[src/rtl/twiddle_mult_pipe.sv]
// Four-stage complex twiddle rotator with valid/ready flow control and sideband tag.
// Define TWMUL_ROUND_EN to round the scaled results half-up instead of flooring them.
module twiddle_mult_pipe #(
  parameter int DATA_W    = 16,
  parameter int TW_W      = 18,
  parameter int LOG2_NFFT = 4,
  parameter int TAG_W     = 8
) (
  input  logic                     clk,
  input  logic                     reset,
  input  logic                     in_valid,
  output logic                     in_ready,
  input  logic signed [DATA_W-1:0] in_data_i,
  input  logic signed [DATA_W-1:0] in_data_q,
  input  logic [LOG2_NFFT-2:0]     fi_deg,
  input  logic                     inverse,
  input  logic [TAG_W-1:0]         in_tag,
  output logic                     out_valid,
  input  logic                     out_ready,
  output logic signed [DATA_W:0]   out_data_minus_i,
  output logic signed [DATA_W:0]   out_data_minus_q,
  output logic signed [DATA_W:0]   out_data_plus_i,
  output logic signed [DATA_W:0]   out_data_plus_q,
  output logic [TAG_W-1:0]         out_tag
);

  localparam int N      = 1 << LOG2_NFFT;
  localparam int HALF   = N / 2;
  localparam int SH     = TW_W - 2;
  localparam int PROD_W = DATA_W + TW_W;
  localparam int SUM_W  = PROD_W + 1;
  localparam int OUT_W  = DATA_W + 1;
  localparam logic [LOG2_NFFT-2:0] QTR_IDX = (LOG2_NFFT-1)'(N / 4);
`ifdef TWMUL_ROUND_EN
  localparam logic signed [SUM_W-1:0] RND_OFS = SUM_W'(1) <<< (SH - 1);
`else
  localparam logic signed [SUM_W-1:0] RND_OFS = '0;
`endif

  typedef enum logic [1:0] {MODE_MUL, MODE_PASS0, MODE_PASS90} mode_e;

  // Elaboration-time table entry: round(cos/sin(2*pi*k/N) * 2^(TW_W-2)).
  function automatic logic signed [TW_W-1:0] tw_val(input int k, input bit want_cos);
    real x, term, acc, scaled;
    int  r;
    x = 2.0 * 3.14159265358979323846 * $itor(k) / $itor(N);
    if (want_cos) begin
      term = 1.0;
      acc  = 1.0;
    end else begin
      term = x;
      acc  = x;
    end
    for (int n = 1; n < 30; n++) begin
      if (want_cos) term = -term * x * x / $itor((2 * n - 1) * (2 * n));
      else          term = -term * x * x / $itor((2 * n) * (2 * n + 1));
      acc += term;
    end
    scaled = acc * $itor(1 << SH);
    r = (scaled >= 0.0) ? $rtoi(scaled + 0.5) : -$rtoi(0.5 - scaled);
    return TW_W'(r);
  endfunction

  logic signed [TW_W-1:0] cos_rom [HALF];
  logic signed [TW_W-1:0] sin_rom [HALF];

  for (genvar g = 0; g < HALF; g++) begin : g_rom
    localparam logic signed [TW_W-1:0] COS_V = tw_val(g, 1'b1);
    localparam logic signed [TW_W-1:0] SIN_V = tw_val(g, 1'b0);
    assign cos_rom[g] = COS_V;
    assign sin_rom[g] = SIN_V;
  end

  logic ce;
  logic v1_q, v2_q, v3_q, v4_q;

  logic signed [DATA_W-1:0] a1_q, b1_q, a2_q, b2_q;
  logic signed [TW_W-1:0]   c1_q, s1_q;
  mode_e                    mode_d, mode1_q, mode2_q;
  logic                     inv1_q, inv2_q;
  logic [TAG_W-1:0]         tag1_q, tag2_q, tag3_q, tag4_q;
  logic signed [PROD_W-1:0] ac_d, bs_d, bc_d, as_d, ac2_q, bs2_q, bc2_q, as2_q;
  logic signed [SUM_W-1:0]  re3_d, im3_d, re3_q, im3_q, re_rnd, im_rnd;
  logic signed [OUT_W-1:0]  out_i_d, out_q_d, out_i_q, out_q_q;

  // The whole pipeline moves as one; a stalled output freezes every stage.
  assign ce       = !v4_q || out_ready;
  assign in_ready = ce;

  always_comb begin
    mode_d = MODE_MUL;
    if (fi_deg == '0)          mode_d = MODE_PASS0;
    else if (fi_deg == QTR_IDX) mode_d = MODE_PASS90;
  end

  assign ac_d = PROD_W'(a1_q) * PROD_W'(c1_q);
  assign bs_d = PROD_W'(b1_q) * PROD_W'(s1_q);
  assign bc_d = PROD_W'(b1_q) * PROD_W'(c1_q);
  assign as_d = PROD_W'(a1_q) * PROD_W'(s1_q);

  // Bypass paths are pre-shifted so the common scaling stage recovers them exactly.
  always_comb begin
    re3_d = inv2_q ? SUM_W'(ac2_q) - SUM_W'(bs2_q) : SUM_W'(ac2_q) + SUM_W'(bs2_q);
    im3_d = inv2_q ? SUM_W'(bc2_q) + SUM_W'(as2_q) : SUM_W'(bc2_q) - SUM_W'(as2_q);
    case (mode2_q)
      MODE_PASS0: begin
        re3_d = SUM_W'(a2_q) <<< SH;
        im3_d = SUM_W'(b2_q) <<< SH;
      end
      MODE_PASS90: begin
        re3_d = inv2_q ? -(SUM_W'(b2_q) <<< SH) : (SUM_W'(b2_q) <<< SH);
        im3_d = inv2_q ?  (SUM_W'(a2_q) <<< SH) : -(SUM_W'(a2_q) <<< SH);
      end
      default: ;
    endcase
  end

  always_comb begin
    re_rnd  = re3_q + RND_OFS;
    im_rnd  = im3_q + RND_OFS;
    out_i_d = OUT_W'(re_rnd >>> SH);
    out_q_d = OUT_W'(im_rnd >>> SH);
  end

  // NOTE: datapath registers carry no reset; only the valid bits and the visible outputs need a known value.
  always_ff @(posedge clk) begin
    if (ce) begin
      a1_q    <= in_data_i;
      b1_q    <= in_data_q;
      c1_q    <= cos_rom[fi_deg];
      s1_q    <= sin_rom[fi_deg];
      mode1_q <= mode_d;
      inv1_q  <= inverse;
      tag1_q  <= in_tag;
      ac2_q   <= ac_d;
      bs2_q   <= bs_d;
      bc2_q   <= bc_d;
      as2_q   <= as_d;
      a2_q    <= a1_q;
      b2_q    <= b1_q;
      mode2_q <= mode1_q;
      inv2_q  <= inv1_q;
      tag2_q  <= tag1_q;
      re3_q   <= re3_d;
      im3_q   <= im3_d;
      tag3_q  <= tag2_q;
    end
  end

  // NOTE: non-blocking assignments keep every stage sampling the previous stage's old value.
  always_ff @(posedge clk) begin
    if (reset) begin
      v1_q    <= 1'b0;
      v2_q    <= 1'b0;
      v3_q    <= 1'b0;
      v4_q    <= 1'b0;
      out_i_q <= '0;
      out_q_q <= '0;
      tag4_q  <= '0;
    end else if (ce) begin
      v1_q    <= in_valid;
      v2_q    <= v1_q;
      v3_q    <= v2_q;
      v4_q    <= v3_q;
      out_i_q <= out_i_d;
      out_q_q <= out_q_d;
      tag4_q  <= tag3_q;
    end
  end

  assign out_valid        = v4_q;
  assign out_data_minus_i = out_i_q;
  assign out_data_minus_q = out_q_q;
  assign out_data_plus_i  = -out_i_q;
  assign out_data_plus_q  = -out_q_q;
  assign out_tag          = tag4_q;

endmodule
[config.mk]
export PLATFORM = ihp-sg13g2
export DESIGN_NAME = twiddle_mult_pipe
export DESIGN_NICKNAME = d
export VERILOG_FILES = /design/src/rtl/twiddle_mult_pipe.sv
export SDC_FILE = /design/constraint.sdc
export NUM_CORES = 2
export LEC_CHECK = 0
export BUFFER_PORTS_ARGS = -buffer_cell sg13g2_buf_4
export CORE_MARGIN = 17
export CORE_UTILIZATION = 36
export DETAILED_ROUTE_END_ITERATION = 7
export HOLD_SLACK_MARGIN = 0.05
export SYNTH_ARGS = -nofsm -noshare
export SYNTH_HDL_FRONTEND = slang
export SYNTH_SLANG_ARGS = --single-unit
[constraint.sdc]
create_clock -name clk -period 13.2 [get_ports clk]
set_clock_uncertainty 0.05 [all_clocks]
set_input_delay 1.32 -clock clk [delete_from_list [all_inputs] [get_ports clk]]
set_output_delay 1.32 -clock clk [all_outputs]
set_load 0.05 [all_outputs]
; Yosys cells after proc, flatten, opt, wreduce, memory -nomap -nowiden
; Memories as Yosys holds them, arrays and structs flattened. A register that Yosys moved wholly into a read port is not among the register bits.
; Cells that the tools add are included.
[totals]
regBits = 338
latch_bits = 0
mem_bits_rw = 0
romBits = 288
n_memories = 2
[mem_list]
columns = name, depth, width, read_ports, rd_ports_with_merged_regs, write_ports, line_no
row1 = (name not given), 8, 18, 1, 1, 0, 130  ; c1_q <= cos_rom[fi_deg];
row2 = (name not given), 8, 18, 1, 1, 0, 131  ; s1_q <= sin_rom[fi_deg];
[op_classes]
n_addsub = 8
multipliers = 4
div = 0
magnitude_cmp = 0
n_eq_ne = 3
shifts = 0
muxes = 7
bitwise_logic = 1
reduce_logical = 3
[ops]
columns = cell, count
row1 = $mul 16x18->33, 4
row2 = $mux 33, 4
row3 = $pmux 33 s2, 2
row4 = $add 33x33->33, 2
row5 = $neg 32->33, 2
row6 = $sub 33x33->33, 2
row7 = $neg 17->17, 2
row8 = $not 3->4, 1
row9 = $eq 3x3->1 const B, 1
row10 = $logic_not 3->1, 1
row11 = $eq 2x1->1 const B, 1
row12 = $eq 2x2->1 const B, 1
row13 = $mux 2, 1
row14 = $logic_not 1->1, 1
row15 = $logic_or 1x1->1, 1

; Logic depth before layout (Yosys ltp)
[logic_depth]
depth_word = 3
depth_mapped = 46

; Worst setup path after synthesis
; Ideal clock, no wire load.
[synth_path]
path_kind = register to register
start = register c1_q[0]
end = register bc2_q[32]
arrival_time_ns = 4.621
setup_slack_ns = 8.401
path_stages_with_launch = 44
n_path_buf = 10
period_less_slack_ns = 4.799
cell_sequence = dfrbpq_1 -> buf_16 -> and2_1 -> buf_2 -> nand3_1 -> xor2_1 -> xnor2_1 -> xor2_1 -> buf_4 -> or4_1 -> and3_1 -> a221oi_1 -> xnor2_1 -> xnor2_1 -> xnor2_1 -> buf_2 -> nand3b_1 -> a21o_1 -> [8 not listed] -> o21ai_1 -> a22oi_1 -> or3_1 -> a21o_1 -> a21o_2 -> a21oi_2 -> or2_2 -> buf_8 -> a221oi_1 -> buf_4 -> nor3_2 -> o21ai_1 -> a22oi_1 -> buf_4 -> nand2_2 -> a221oi_1 -> xnor2_1 -> a21oi_2
[synth_via]
elab_chain_len = 1
[synth_rtl]
columns = item, line_no
row1 = "start, declared", 78  ; logic signed [TW_W-1:0] c1_q, s1_q;
row2 = $mul 16x18->33, 98  ; assign bc_d = PROD_W'(b1_q) * PROD_W'(c1_q);
row3 = "end signal, assigned", 137  ; bc2_q <= bc_d;
row4 = "end, declared", 82  ; logic signed [PROD_W-1:0] ac_d, bs_d, bc_d, as_d, ac2_q, bs2_q, bc2_q, as2_q;
; Every way passes these cells.
; A chain may end at the register's enable or synchronous reset.

; Final worst setup path
[layout_path]
start = register c1_q[6]
end = register ac2_q[32]
[layout_via]
elab_chain_len = 1
[layout_rtl]
columns = item, line_no
row1 = $mul 16x18->33, 96  ; assign ac_d = PROD_W'(a1_q) * PROD_W'(c1_q);
row2 = "end signal, assigned", 135  ; ac2_q <= ac_d;
row3 = "end, declared", 82
; Every way passes these cells.

==> results by group <==
Floorplanning
  – Row count: 154
  – CORE AREA: 0.342 mm2
  – Full die area: 0.387 mm2
  – Initial Util: 36.4%
  – Number of tapcells: 0
  – Die height: 622 um
  – Ports: 126
  – Die outline width: 622 um

Routing
  – Detail Route Antenna Nets: 0
  – # DRC: 0
  – Via/cell ratio: 6.51
  – DRT Metal2 WL: 147 mm
  – Drt wl/cell: 29.6 um
  – DRT iter0 DRCs: 5,518
  – DR WL Metal4: 23.5 mm
  – Vias: 71,600
  – Pre-antenna DRT Iters: 5
  – Metal3 routed WL: 153 mm
  – Final wirelength: 325 mm

Layout
  – Share of layout cells above drive strength 1: 2.27%
  – Final Core Density: 35.9%
  – Nets: 11,032
  – Layout filler cell count: 23,026
  – Area Growth Syn to Fin: -1.24%

Timing
  – Fin worst setup slack: 6.78 ns
  – Final setup fails: 0
  – WHS: 0.231 ns
  – Final Slew Violations: 0
  – FMAX: 156 MHz
  – Sum of negative setup slack: 0 ns
  – Final hold viol count: 0
  – Slew Limit Headroom: 67.4%
  – Min Tclk post-route: 6.42 ns
  – Max-fanout violation count: 0
  – Fin crit share: 48.6%
  – RSZ-0062 raised after global routing: false
  – Slew at the pin with the worst max-slew slack: 0.817 ns

Yosys
  – Synth area leaders: xnor2_1 18%, dfrbpq_1 13%, nand2_1 10%, o21ai_1 9.2%, xor2_1 6.7%
  – Syn Area/Cell: 11.2 um2
  – Synth top area share: 17.6%
  – Main synth FF type: dfrbpq_1
  – Ys Warns: 1
  – Most area-hungry cell type in the Yosys netlist: xnor2_1
  – Count leader, synth: nand2_1
  – Cell area after synthesis: 0.124 mm2
  – Post-synthesis sequential area ratio: 12.8%
  – Commonest cells post-synth: 1,723 x nand2_1, 1,504 x xnor2_1, 1,261 x o21ai_1, 963 x nor2_1, 909 x buf_1
  – Synth unique cells: 42
  – Cell count after synthesis: 11,126
  – Synth Register Bits: 326

Setup path
  – Kind of critical path: flip-flop to flip-flop
  – Critical Path Source Type: flip-flop
  – Worst Path Required: 13.34 ns
  – Worst-case reg-to-reg path depth: 42
  – Slowest Stage Delay on Critical Path: 0.28 ns
  – CP dominant cell by count: buf_1
  – Reg2Reg Setup Slack: 6.78 ns
  – CP arrival: 6.56 ns
  – CP max FO: 8
  – Crit. End Element: flip-flop
  – Slowest cell on crit path: dfrbpq_1

Clock network
  – Post-CTS Hold Buffers: 0
  – Clock sink total: 326
  – CTS tree: built
  – CTS root buf: buf_16
  – H-tree Lvls: 3
  – Reg clk slew, reported paths: 0.03 ns
  – TritonCTS buffer count: 50
  – PostCTS Resize Cnt: 0
  – Postcts setup bufs: 0
  – Clock buffer depth: 3
  – Worst-skew pair later-pin latency: 0.32 ns

Global route
  – Total grt overflow: 0
  – Largest net degree at the start of global routing: 9
  – Initial antenna violation count: 3
  – Global-route wire length before repair: 473 mm
  – GRT Overall Usage: 10.4%
  – Vias in the first global route: 66,322

Placed design
  – Gpl congestion: 0.571
  – DP Worst Slack: 6.95 ns
  – I/O Buffers: 125
  – Hpwl dp: 278 mm

Pwr
  – Total power draw: 13.6 mW
  – Lkg Pwr: 14,100 nW
  – Power per Cell Area: 111 mW/mm2
  – VDD IR max: 0.00699 V

Hold path
  – Hold path depth: 2
  – HP Class: flip-flop to flip-flop

Outcome
  – Status: completed

Job
  – MaxCap Viol Count: 0
## placed cells by master, fill, tap and decap left out, types with 141 or more instances in the layout
master       n
xnor2_1   1504
and2_1     244
or2_1      180
a22oi_1    211
nor2b_1    243
a21o_1     233
a21oi_1    846
xor2_1     577
nand2b_1   285
nand3_1    195
nor3_1     141
nor2_1     963
buf_1      713
inv_1      304
tiehi      326
nand2_1   1723
dfrbpq_1   326
o21ai_1   1261
## metrics by stage
stage          area [um2]  instances
2_1_floorplan      127000      11451
5_1_grt            123000      10990
3_3_place_gp       120000      10932
6_report           123000      10993
3_5_place_dp       120000      10932
4_1_cts            123000      10990
## sequential cells by signal, indices dropped and copies added (netlist names), 17 cells and up
register	flops
as2_q	33
re3_q	17
bs2_q	33
im3_q	17
out_data_minus_i	17
bc2_q	33
out_data_minus_q	17
ac2_q	33
## layout make-up
class                      count  area, um2  share of cell area (%)
tie                          326       2370                    1.93
clock inverter                 1       7.26                 0.00591
timing repair buffer         838       6990                    5.69
clock buffer                  57       2590                    2.11
multi-input combinational   9133      93200                    75.9
sequential                   326      16000                    13.0
inverter                     309       1690                    1.38
antenna                        3       16.3                  0.0133
## path summary, 6_finish.rpt
kind,from,to
setup / recovery,c1_q[6],ac2_q[32]
hold reg to reg,im3_q[19],im3_q[19]
setup reg to reg,c1_q[6],ac2_q[32]
hold / removal,im3_q[19],im3_q[19]
## per-layer routing
| layer | vias up | GRT usage [%] | part of all wire (%) |
|---|---|---|---|
| Metal1 | 35623 | - | - |
| Metal2 | 33063 | 23.5 | 45 |
| Metal3 | 2791 | 18.0 | 47 |
| Metal4 | 123 | 0.491 | 7.2 |
| Metal5 | - | 0.123 | 0.65 |
## where the power goes
group	switching [mW]	total (mW)	internal (mW)
combinational	6.48	10.3	3.86
clock	0.352	0.992	0.628
sequential	0.260	2.28	2.02
## critical path, delay by kind of cell, from the launching register on
kind / cells / cell delay (ns)
flip-flops: 1 / 0.28
AND/OR/NAND/NOR: 8 / 0.89
AO/OA/AOI/OAI: 17 / 2.28
XOR/XNOR: 6 / 0.91
buffers and inverters: 11 / 1.87
## cell families after synthesis
| group | count (synthesis) | synth area share [%] |
|---|---|---|
| AND/OR/NAND/NOR | 4238 | 27.6 |
| AO/OA/AOI/OAI | 2702 | 21.4 |
| XOR/XNOR | 2081 | 24.3 |
| buffers and inverters | 1666 | 12.2 |
| flip-flops | 326 | 12.8 |
| multiplexers | 112 | 1.63 |
| other | 1 | 0.00584 |
Note: power is estimated with default switching activity, not from simulation.
